### config.mk
export PLATFORM = asap7
export DESIGN_NAME = packet_snooper
export DESIGN_NICKNAME = d
export VERILOG_FILES = /design/src/rtl/packet_snooper_pkg.sv /design/src/rtl/packet_snooper.sv
export SDC_FILE = /design/constraint.sdc
export NUM_CORES = 1
export LEC_CHECK = 0
export BUFFER_PORTS_ARGS = -buffer_cell BUFx2_ASAP7_75t_R
export CORE_ASPECT_RATIO = 1.5
export CORE_MARGIN = 1
export CORE_UTILIZATION = 40
export CORNER = TC
export CTS_CLUSTER_DIAMETER = 10
export DETAILED_ROUTE_END_ITERATION = 10
export HOLD_SLACK_MARGIN = 6.0
export PLACE_DENSITY_LB_ADDON = 0.3
export SLEW_MARGIN = 0
export SYNTH_ARGS = -nofsm -noshare
export SYNTH_HDL_FRONTEND = slang
export SYNTH_SLANG_ARGS = --single-unit
### constraint.sdc
# times in ps, capacitances in fF
create_clock -name clk -period 709 [get_ports clk]
set_input_delay 141.8 -clock clk [delete_from_list [all_inputs] [get_ports clk]]
set_output_delay 141.8 -clock clk [all_outputs]
set_load 1 [all_outputs]
### src/rtl/packet_snooper_pkg.sv
// Shared types and constants for the packet snooper: FSM state encoding and word byte count.
package packet_snooper_pkg;

  typedef enum logic [1:0] {
    IDLE  = 2'd0,
    WRITE = 2'd1,
    DRAIN = 2'd2,
    DONE  = 2'd3
  } state_e;

  localparam int unsigned BYTES_PER_WORD = 4;

endpackage : packet_snooper_pkg

### src/rtl/packet_snooper.sv
// Streams one granted packet into a packet RAM, swallowing overflow, and reports its byte length.
// Optional PACKET_SNOOPER_TKEEP_EN adds s_tkeep so the final beat may be partially filled.
module packet_snooper
  import packet_snooper_pkg::*;
#(
  parameter int unsigned ADDR_WIDTH = 10,
  parameter int unsigned DATA_WIDTH = BYTES_PER_WORD * 8
) (
  input  logic                    clk,
  input  logic                    rst_n,
  input  logic [DATA_WIDTH-1:0]   s_tdata,
  input  logic                    s_tvalid,
  input  logic                    s_tlast,
`ifdef PACKET_SNOOPER_TKEEP_EN
  input  logic [DATA_WIDTH/8-1:0] s_tkeep,
`endif
  output logic                    s_tready,
  input  logic                    buf_grant,
  output logic [ADDR_WIDTH-1:0]   wr_addr,
  output logic [DATA_WIDTH-1:0]   wr_data,
  output logic                    wr_en,
  output logic                    len_rst,
  output logic                    done,
  output logic [31:0]             pkt_len,
  output logic                    trunc
);

  localparam logic [31:0]           WORD_BYTES = 32'(DATA_WIDTH / 8);
  localparam logic [ADDR_WIDTH-1:0] LAST_ADDR  = '1;

  state_e                  state_q, state_d;
  logic [ADDR_WIDTH-1:0]   cnt_q, cnt_d;
  logic                    wr_en_q, wr_en_d;
  logic [ADDR_WIDTH-1:0]   wr_addr_q, wr_addr_d;
  logic [DATA_WIDTH-1:0]   wr_data_q, wr_data_d;
  logic                    len_rst_q, len_rst_d;
  logic                    trunc_q, trunc_d;
  logic [31:0]             pkt_len_q, pkt_len_d;
  logic [31:0]             len_acc_q, len_acc_d;
  logic [31:0]             beat_bytes;
  logic [31:0]             beat_len;

`ifdef PACKET_SNOOPER_TKEEP_EN
  always_comb begin
    beat_bytes = '0;
    for (int i = 0; i < int'(DATA_WIDTH / 8); i++) begin
      beat_bytes = beat_bytes + 32'(s_tkeep[i]);
    end
  end
`else
  assign beat_bytes = WORD_BYTES;
`endif

  // Length if the current beat were the last stored one: full words before it plus its own bytes.
  assign beat_len = 32'(cnt_q) * WORD_BYTES + beat_bytes;

  // NOTE: every signal driven here gets a default first, so no path leaves one unassigned (no latches).
  always_comb begin
    state_d   = state_q;
    cnt_d     = cnt_q;
    wr_en_d   = 1'b0;
    wr_addr_d = wr_addr_q;
    wr_data_d = wr_data_q;
    len_rst_d = 1'b0;
    trunc_d   = trunc_q;
    pkt_len_d = pkt_len_q;
    len_acc_d = len_acc_q;
    s_tready  = 1'b0;
    done      = 1'b0;

    unique case (state_q)
      IDLE: begin
        if (buf_grant) begin
          state_d   = WRITE;
          cnt_d     = '0;
          len_rst_d = 1'b1;
          trunc_d   = 1'b0;
          pkt_len_d = '0;
        end
      end

      WRITE: begin
        s_tready = 1'b1;
        if (s_tvalid) begin
          wr_en_d   = 1'b1;
          wr_addr_d = cnt_q;
          wr_data_d = s_tdata;
          len_acc_d = beat_len;
          if (s_tlast) begin
            state_d   = DONE;
            pkt_len_d = beat_len;
          end else if (cnt_q == LAST_ADDR) begin
            state_d = DRAIN;
            trunc_d = 1'b1;
          end else begin
            cnt_d = cnt_q + 1'b1;
          end
        end
      end

      // RAM is full: keep the stream moving but report only what was stored.
      DRAIN: begin
        s_tready = 1'b1;
        if (s_tvalid && s_tlast) begin
          state_d   = DONE;
          pkt_len_d = len_acc_q;
        end
      end

      DONE: begin
        done    = 1'b1;
        state_d = IDLE;
      end

      default: state_d = IDLE;
    endcase
  end

  // NOTE: state registers use non-blocking assignments so all of them update together on the edge.
  always_ff @(posedge clk or negedge rst_n) begin
    if (!rst_n) begin
      state_q   <= IDLE;
      cnt_q     <= '0;
      wr_en_q   <= 1'b0;
      wr_addr_q <= '0;
      wr_data_q <= '0;
      len_rst_q <= 1'b0;
      trunc_q   <= 1'b0;
      pkt_len_q <= '0;
      len_acc_q <= '0;
    end else begin
      state_q   <= state_d;
      cnt_q     <= cnt_d;
      wr_en_q   <= wr_en_d;
      wr_addr_q <= wr_addr_d;
      wr_data_q <= wr_data_d;
      len_rst_q <= len_rst_d;
      trunc_q   <= trunc_d;
      pkt_len_q <= pkt_len_d;
      len_acc_q <= len_acc_d;
    end
  end

  assign wr_en   = wr_en_q;
  assign wr_addr = wr_addr_q;
  assign wr_data = wr_data_q;
  assign len_rst = len_rst_q;
  assign trunc   = trunc_q;
  assign pkt_len = pkt_len_q;

endmodule : packet_snooper

### asap7_excerpts/config.mk
# Excerpt of asap7/config.mk
# A value set with ?= is a default, which the design's own settings replace.
export DONT_USE_CELLS          = *x1p*_ASAP7* *xp*_ASAP7*
export DONT_USE_CELLS          += SDF* ICG*
export IO_PLACER_H             ?= M4
export IO_PLACER_V             ?= M5
export MIN_ROUTING_LAYER       ?= M2
export MIN_CLK_ROUTING_LAYER   ?= M4
export MAX_ROUTING_LAYER       ?= M7
### asap7_excerpts/tech.lef
# Excerpt of asap7/lef/asap7_tech_1x_201209.lef
LAYER M2
  TYPE ROUTING ;
  DIRECTION HORIZONTAL ;
  WIDTH 0.018 ;
  PITCH 0.045 0.036 ;
END M2
LAYER M3
  TYPE ROUTING ;
  DIRECTION VERTICAL ;
  PITCH 0.036 ;
  WIDTH 0.018 ;
END M3
LAYER M4
  TYPE ROUTING ;
  DIRECTION HORIZONTAL ;
  PITCH 0.048 ;
  WIDTH 0.024 ;
END M4
LAYER M5
  TYPE ROUTING ;
  DIRECTION VERTICAL ;
  PITCH 0.048 ;
  WIDTH 0.024 ;
END M5
LAYER M6
  TYPE ROUTING ;
  DIRECTION HORIZONTAL ;
  PITCH 0.064 ;
  WIDTH 0.032 ;
END M6
LAYER M7
  TYPE ROUTING ;
  DIRECTION VERTICAL ;
  PITCH 0.064 ;
  WIDTH 0.032 ;
  TYPE ROUTING ;
  DIRECTION VERTICAL ;
END M7
# Excerpt of asap7/lef/asap7sc7p5t_28_R_1x_220121a.lef
SITE asap7sc7p5t
  CLASS CORE ;
  SIZE 0.054 BY 0.270 ;
END asap7sc7p5t
### asap7_excerpts/setRC.tcl
# Excerpt of asap7/setRC.tcl
# kohm/um and fF/um, for estimates until the routed wires are extracted.
set_layer_rc -layer M2 -resistance 4.62311E-02 -capacitance 1.84542E-01
set_layer_rc -layer M3 -resistance 3.63251E-02 -capacitance 1.53955E-01
set_layer_rc -layer M4 -resistance 2.03083E-02 -capacitance 1.89434E-01
set_layer_rc -layer M5 -resistance 1.93005E-02 -capacitance 1.71593E-01
set_layer_rc -layer M6 -resistance 1.18619E-02 -capacitance 1.76146E-01
set_layer_rc -layer M7 -resistance 1.25311E-02 -capacitance 1.47030E-01
set_wire_rc -signal -resistance 3.23151E-02 -capacitance 1.73323E-01
set_wire_rc -clock -resistance 5.13971E-02 -capacitance 1.44549E-01
### asap7_excerpts/cells.lib
/* An excerpt, not the whole library; the values are those that the flow read. Cells: for some kinds
   of gate, the type with the most total area after synthesis. Some cells of the worst setup path
   after layout are included. Delay tables are given for some arcs of that path, cut to the rows and
   columns near its slews and loads. Further tables are examples, with their first few index points
   only. All files have the units and conditions of the first. Other cells, attributes and tables
   are omitted. */
/* asap7/lib/NLDM/asap7sc7p5t_AO_RVT_TT_nldm_211120.lib.gz */
library (asap7sc7p5t_AO_RVT_TT_nldm_211120) {
  delay_model : table_lookup;
  capacitive_load_unit (1,ff);
  leakage_power_unit : "1pW";
  time_unit : "1ps";
  voltage_unit : "1V";
  nom_temperature : 25;
  nom_voltage : 0.7;
  operating_conditions (PVT_0P7V_25C) {
    process : 1;
    temperature : 25;
    voltage : 0.7;
  }
  cell (AO21x1_ASAP7_75t_R) {
    area : 0.08748;
    leakage_power () {
      value : 121.333;
    }
    pin (Y) {
      direction : output;
      function : "(A1 * A2) + (B)";
      max_capacitance : 46.08;
    }
    pin (A1) {
      direction : input;
      capacitance : 0.556025;
    }
    pin (A2) {
      direction : input;
      capacitance : 0.57002;
    }
    pin (B) {
      direction : input;
      capacitance : 0.570737;
    }
  }
}
/* asap7/lib/NLDM/asap7sc7p5t_INVBUF_RVT_TT_nldm_220122.lib.gz */
library (asap7sc7p5t_INVBUF_RVT_TT_nldm_211120) {
  lu_table_template (delay_template_7x7_x1) {
    variable_1 : input_net_transition;
    variable_2 : total_output_net_capacitance;
  }
  cell (BUFx2_ASAP7_75t_R) {
    area : 0.0729;
    leakage_power () {
      value : 136.426;
    }
    pin (Y) {
      direction : output;
      function : "A";
      max_capacitance : 92.16;
      timing () {
        related_pin : "A";
        timing_sense : positive_unate;
        timing_type : combinational;
        cell_fall (delay_template_7x7_x1) {
          index_1 ("20, 40");
          index_2 ("1.44, 2.88");
          values ( \
            "23.8343, 26.8191", \
            "30.2713, 33.4216" \
          );
        }
      }
    }
    pin (A) {
      direction : input;
      capacitance : 0.534279;
    }
  }
  cell (INVx1_ASAP7_75t_R) {
    area : 0.04374;
    leakage_power () {
      value : 51.1588;
    }
    pin (Y) {
      direction : output;
      function : "!A";
      max_capacitance : 46.08;
      timing () {
        related_pin : "A";
        timing_sense : negative_unate;
        timing_type : combinational;
        cell_fall (delay_template_7x7_x1) {
          index_1 ("40, 80");
          index_2 ("2.88, 5.76");
          values ( \
            "24.5832, 35.049", \
            "33.1966, 47.1425" \
          );
        }
      }
    }
    pin (A) {
      direction : input;
      capacitance : 0.619928;
    }
  }
}
/* asap7/lib/NLDM/asap7sc7p5t_SEQ_RVT_TT_nldm_220123.lib */
library (asap7sc7p5t_SEQ_RVT_TT_nldm_220123) {
  lu_table_template (delay_template_7x7) {
    variable_1 : input_net_transition;
    variable_2 : total_output_net_capacitance;
  }
  power_lut_template (passive_power_template_7x1) {
    variable_1 : input_transition_time;
  }
  cell (DFFASRHQNx1_ASAP7_75t_R) {
    area : 0.37908;
    leakage_power () {
      value : 288.555;
    }
    pin (QN) {
      direction : output;
      function : "IQN";
      max_capacitance : 46.08;
      timing () {
        related_pin : "CLK";
        timing_sense : non_unate;
        timing_type : rising_edge;
        cell_rise (delay_template_7x7) {
          index_1 ("20, 40");
          index_2 ("2.88, 5.76, 11.52");
          values ( \
            "70.0939, 84.197, 108.496", \
            "75.668, 89.7751, 114.05" \
          );
        }
      }
    }
    pin (CLK) {
      direction : input;
      capacitance : 0.462899;
      internal_power () {
        when : "(!D * !RESETN * !SETN * !QN)";
        rise_power (passive_power_template_7x1) {
          index_1 ("5, 10");
          values ( \
            "0.267014, 0.264108" \
          );
        }
      }
    }
    pin (D) {
      direction : input;
      capacitance : 0.561679;
    }
    pin (RESETN) {
      direction : input;
      capacitance : 0.73979;
    }
    pin (SETN) {
      direction : input;
      capacitance : 1.07945;
    }
    ff (IQN,IQNN) {
      clear : "!SETN";
      clocked_on : "CLK";
      next_state : "!D";
      preset : "!RESETN";
    }
  }
}
/* asap7/lib/NLDM/asap7sc7p5t_SIMPLE_RVT_TT_nldm_211120.lib.gz */
library (asap7sc7p5t_SIMPLE_RVT_TT_nldm_211120) {
  lu_table_template (delay_template_7x7_x1) {
    variable_1 : input_net_transition;
    variable_2 : total_output_net_capacitance;
  }
  power_lut_template (power_template_7x7_x1) {
    variable_1 : input_transition_time;
    variable_2 : total_output_net_capacitance;
  }
  cell (AND2x2_ASAP7_75t_R) {
    area : 0.08748;
    leakage_power () {
      value : 149.786;
    }
    pin (Y) {
      direction : output;
      function : "(A * B)";
      max_capacitance : 92.16;
      internal_power () {
        related_pin : "B";
        rise_power (power_template_7x7_x1) {
          index_1 ("5, 10");
          index_2 ("1.44, 2.88, 5.76");
          values ( \
            "0.175097, 0.183024, 0.191141", \
            "0.171715, 0.179555, 0.187858" \
          );
        }
      }
    }
    pin (A) {
      direction : input;
      capacitance : 0.483326;
    }
    pin (B) {
      direction : input;
      capacitance : 0.526322;
    }
  }
  cell (NAND2x1_ASAP7_75t_R) {
    area : 0.08748;
    pin (Y) {
      direction : output;
      function : "(!A) + (!B)";
      max_capacitance : 46.08;
      timing () {
        related_pin : "B";
        timing_sense : negative_unate;
        timing_type : combinational;
        cell_rise (delay_template_7x7_x1) {
          index_1 ("20, 40, 80");
          index_2 ("5.76, 11.52, 23.04");
          values ( \
            "34.1504, 57.0868, 102.469", \
            "41.8162, 64.6018, 110.272", \
            "55.8825, 79.3889, 124.63" \
          );
        }
        cell_fall (delay_template_7x7_x1) {
          index_1 ("80, 160, 320");
          index_2 ("0.72, 1.44");
          values ( \
            "15.9811, 21.3879", \
            "19.2702, 26.6206", \
            "21.6028, 31.7518" \
          );
        }
      }
    }
    pin (A) {
      direction : input;
      capacitance : 0.990183;
    }
    pin (B) {
      direction : input;
      capacitance : 0.990331;
    }
  }
}
The excerpt's cells in the synthesized netlist

Cells by type:

| cell type                     | number | total area (um^2) |
|---|---|---|
| DFFASRHQNx1                   | 79     | 29.947 |
| AND2x2                        | 47     | 4.112 |
| AO21x1                        | 41     | 3.587 |
| INVx1                         | 71     | 3.106 |
| BUFx2                         | 37     | 2.697 |
| NAND2x1                       | 26     | 2.274 |
| types not in the excerpt (26) | 96     | 10.833 |
| all cells                     | 397    | 56.556 |

Slew, load and delay along the final worst setup path

Loads are pin plus wire capacitance. Wire resistance can move a delay away from a plain table lookup.

Path kind: flip-flop to output port
Launch clock arrival: 64.8 ps

Arc by arc:

| cell type   | pins    | edges      | input wire delay (ps) | input transition (ps) | load capacitance (fF) | cell delay (ps) | arrival at the output (ps) |
|---|---|---|---|---|---|---|---|
| DFFASRHQNx1 | CLK->QN | rise->rise | 0.0                   | 26.4                  | 6.04                  | 86.9            | 151.7 |
| INVx1       | A->Y    | rise->fall | 0.5                   | 67.2                  | 5.69                  | 42.7            | 194.9 |
| NAND2x1     | B->Y    | fall->rise | 0.4                   | 52.7                  | 8.82                  | 57.7            | 253.0 |
| NAND2x1     | B->Y    | rise->fall | 2.1                   | 95.6                  | 0.66                  | 16.2            | 271.3 |
| BUFx2       | A->Y    | fall->fall | 0.1                   | 21.5                  | 1.30                  | 24.0            | 295.3 |

Data arrival time: 295.5 ps
Required time: 567.2 ps
Path slack: 271.7 ps

==> summary.md <==
| Metric | Value |
|---|---|
| Die area | `194 um^2` |
| Power per cell area | `9090 nW/um^2` |
| Clock net sink count | `79` |
| Number of synthesized register bits | `79` |
| Total of fill cells in the finished design | `748` |
| HP Class | `register to register` |
| Hold Fails Final Rpt | `0` |
| Type of origin of the critical path | `register` |
| Capture instance of the worst register-to-register path | `wr_data[4]` |
| Detailed-route wire length | `1150 um` |
| Source of the worst hold timing path | `len_acc_q[6]` |
| Worst setup path start | `state_q[1]` |
| Final setup violation count | `0` |
| Clock tree from TritonCTS | `done` |
| Area growth from synthesis to final layout | `23.3%` |
| Top cell type's share of synthesized area | `53.0%` |
| Ratio of final minimum period to clock period | `61.7%` |
| Relative slew slack | `31.1%` |
| Postcts setup bufs | `0` |
| H-tree level count | `3` |
| # Max-Cap Violations | `0` |
| Total standard cell area after synthesis | `56.6 um^2` |
| Routed wirelength normalized by instance count | `1.71 um` |
| Detail-routed via count per cell | `5.83` |
| Final worst-path setup slack | `272 ps` |
| Sequential area share after synthesis | `53.0%` |
| Setup repair after global routing missed its margin | `false` |
| Number of max-slew violations in the final report | `0` |
| Async S/R FF share, synth | `100%` |
| Clock latency reported for the late side of the worst-skew pair | `65 ps` |
| Critical path required time | `567 ps` |
| Initial detailed-routing violation count | `86` |
| Number of buffer cells added on primary ports | `94` |
| Share of layout cells above drive strength 1 | `36.6%` |
| Power Total | `0.634 mW` |
| Most common library cells after synthesis | `79 x DFFASRHQNx1, 71 x INVx1, 47 x AND2x2, 41 x AO21x1, 37 x BUFx2` |
| Number of iterations in the first detailed-routing pass | `3` |
| Clock tree buffer depth | `2` |
| Peak VDD IR | `2.27 mV` |
| Hold Path End | `len_acc_q[6]` |
| Diodes inserted | `0` |
| Core area | `138 um^2` |
| Worst clock skew on the final layout | `4.76 ps` |
| Worst-case reg-to-reg path depth | `5` |
| Vias in the first global route | `3,766` |
| Outcome | `completed` |
| Die outline height | `16.6 um` |
| Post-synthesis average cell area | `0.142 um^2` |
| Shortest clock period the worst path allows after layout | `437 ps` |
| Most numerous cell in the Yosys netlist | `DFFASRHQNx1` |
| Leakage power | `43.7 nW` |
| Root buffer cell | `BUFx4` |
| Final-layout setup total negative slack | `0 ps` |
| Endpoint class of the critical path | `output pin` |
| Final GP Congestion | `0.531` |
| Hold path depth | `1` |
| Cell type contributing the most total cell area after synthesis | `DFFASRHQNx1` |
| Number of distinct library cells after synthesis | `32` |
| Via total after detailed routing | `3,913` |
| Worst Hold Slack | `57.0 ps` |
| Remaining DRCs | `0` |
| Cts repair resizes | `0` |
| Crit Path Category | `register to output pin` |
| Worst slack, placed | `314 ps` |
| Placed wire-length estimate after detailed placement | `836 um` |
| Most used flip-flop cell after synthesis | `DFFASRHQNx1` |
| Final net count | `597` |
| Post-Syn Instances | `397` |
| Max frequency | `2.29 GHz` |
| Worst-path maximum fanout | `9` |
| Slack of the worst reg-to-reg path | `346 ps` |
| Number of primary I/O pins | `116` |
| All-layer global routing usage | `7.33%` |
| Wire length of the first global-routing pass | `1850 um` |
| Routed Antenna Nets | `0` |
| Data arrival, critical path | `295 ps` |
| Yosys warnings | `1` |
| Reg2reg start | `state_q[1]` |
| Std-Cell Rows | `53` |
| DIE WIDTH | `11.7 um` |
| Starting Density | `40.9%` |
| Largest net degree at the start of global routing | `59` |
| Measured slew at the worst slew-check pin | `220 ps` |
| Hold bufs inserted after CTS | `0` |
| Largest cells by area after synthesis | `DFFASRHQNx1 53%, AND2x2 7.3%, AO21x1 6.3%` |
| Post-CTS clock slew at the launch and capture registers of the worst setup and hold paths | `26 ps` |
| Overflow after GRT | `0` |
| Clock buffer count from CTS | `9` |
==> worst max-delay path, stage by stage, from the launching register on <==
cell and delay (ps):
DFFASRHQNx1 87, INVx1 43, NAND2x1 58, NAND2x1 16, BUFx2 24
==> per-layer routing <==
metal / routed length, um / track usage, % / part of all wire (%) / vias up
M1: - / - / - / 1451
M2: 392 / 14.9 / 34 / 2138
M3: 588 / 15.3 / 51 / 259
M4: 117 / 3.09 / 10 / 65
M5: 49 / 2.46 / 4.3 / 0
M6: 0 / 0 / 0 / 0
M7: 0 / 0 / 0 / -
==> logic make-up after synthesis <==
logic type | after synthesis | share of synthesized area (%)
buffers and inverters | 113 | 11.2
DFF | 79 | 53.0
xor gates and xnor gates | 6 | 1.70
and+or+nand+nor | 97 | 15.4
AOI/OAI and AO/OA | 100 | 18.6
other | 2 | 0.155
==> stage by stage <==
step | std cells | utilization (%) | area, um^2
finish | 671 | 50.4 | 69.7
global placement | 655 | 49.0 | 67.8
floorplan | 495 | - | 60.8
detailed placement | 655 | 49.0 | 67.8
CTS | 671 | 50.4 | 69.7
global route | 671 | 50.4 | 69.7
==> report_power, final <==
part	internal, mW	leakage (nW)	switching [mW]	total, mW
combinational	0.149	28.0	0.146	0.295
sequential	0.214	13.5	0.0381	0.252
clock	0.0384	2.21	0.0491	0.0874
total	0.401	43.7	0.233	0.634
==> cell usage in the layout (no fill, tap or decap), drive strengths merged <==
cell type / netlist / routed
BUF: 42 / 107
XOR2: 3 / 3
AND2: 47 / 47
AO221: 4 / 4
AOI21: 12 / 12
AO21: 42 / 42
AND3: 1 / 1
XNOR2: 3 / 3
OAI21: 6 / 6
OA22: 1 / 1
AO32: 1 / 1
AO211: 2 / 2
TIEHI: 1 / 79
NOR3: 1 / 1
OA21: 23 / 23
AO22: 2 / 2
CKINVDC: 0 / 1
OA211: 7 / 7
NOR2: 3 / 3
OR5: 2 / 2
INV: 71 / 75
NAND2: 26 / 26
OR4: 3 / 3
TIELO: 1 / 21
AND4: 2 / 2
DFFASRHQN: 79 / 79
OR2: 6 / 6
OR3: 6 / 6
==> state kept, by name (all words and copies together) (netlist names) <==
name,cells
cnt_q,10
len_acc_q,11
len_rst,1
pkt_len,11
state_q,2
trunc,1
wr_addr,10
wr_data,32
wr_en,1
==> worst max path at each step <==
stage | endpoint | slack [ps] | cells past startpoint
2_1_floorplan | pkt_len[7] | 388 | 6
3_3_place_gp | wr_data[3] | 316 | 6
3_5_place_dp | wr_data[0] | 314 | 6
4_1_cts | s_tready | 274 | 4
5_1_grt | s_tready | 260 | 4
6_report | s_tready | 272 | 4
==> area by class of cell <==
class,count,area [um^2],share of cell area (%)
sequential,79,29.9,42.9
timing repair buffer,96,7.03,10.1
clock buffer,11,1.33,1.90
inverter,71,3.12,4.47
tap,106,3.09,4.43
clock inverter,5,0.656,0.941
multi-input combinational,203,20.2,29.0
tie,100,4.37,6.27
Note: power is estimated with default switching activity, not from simulation.
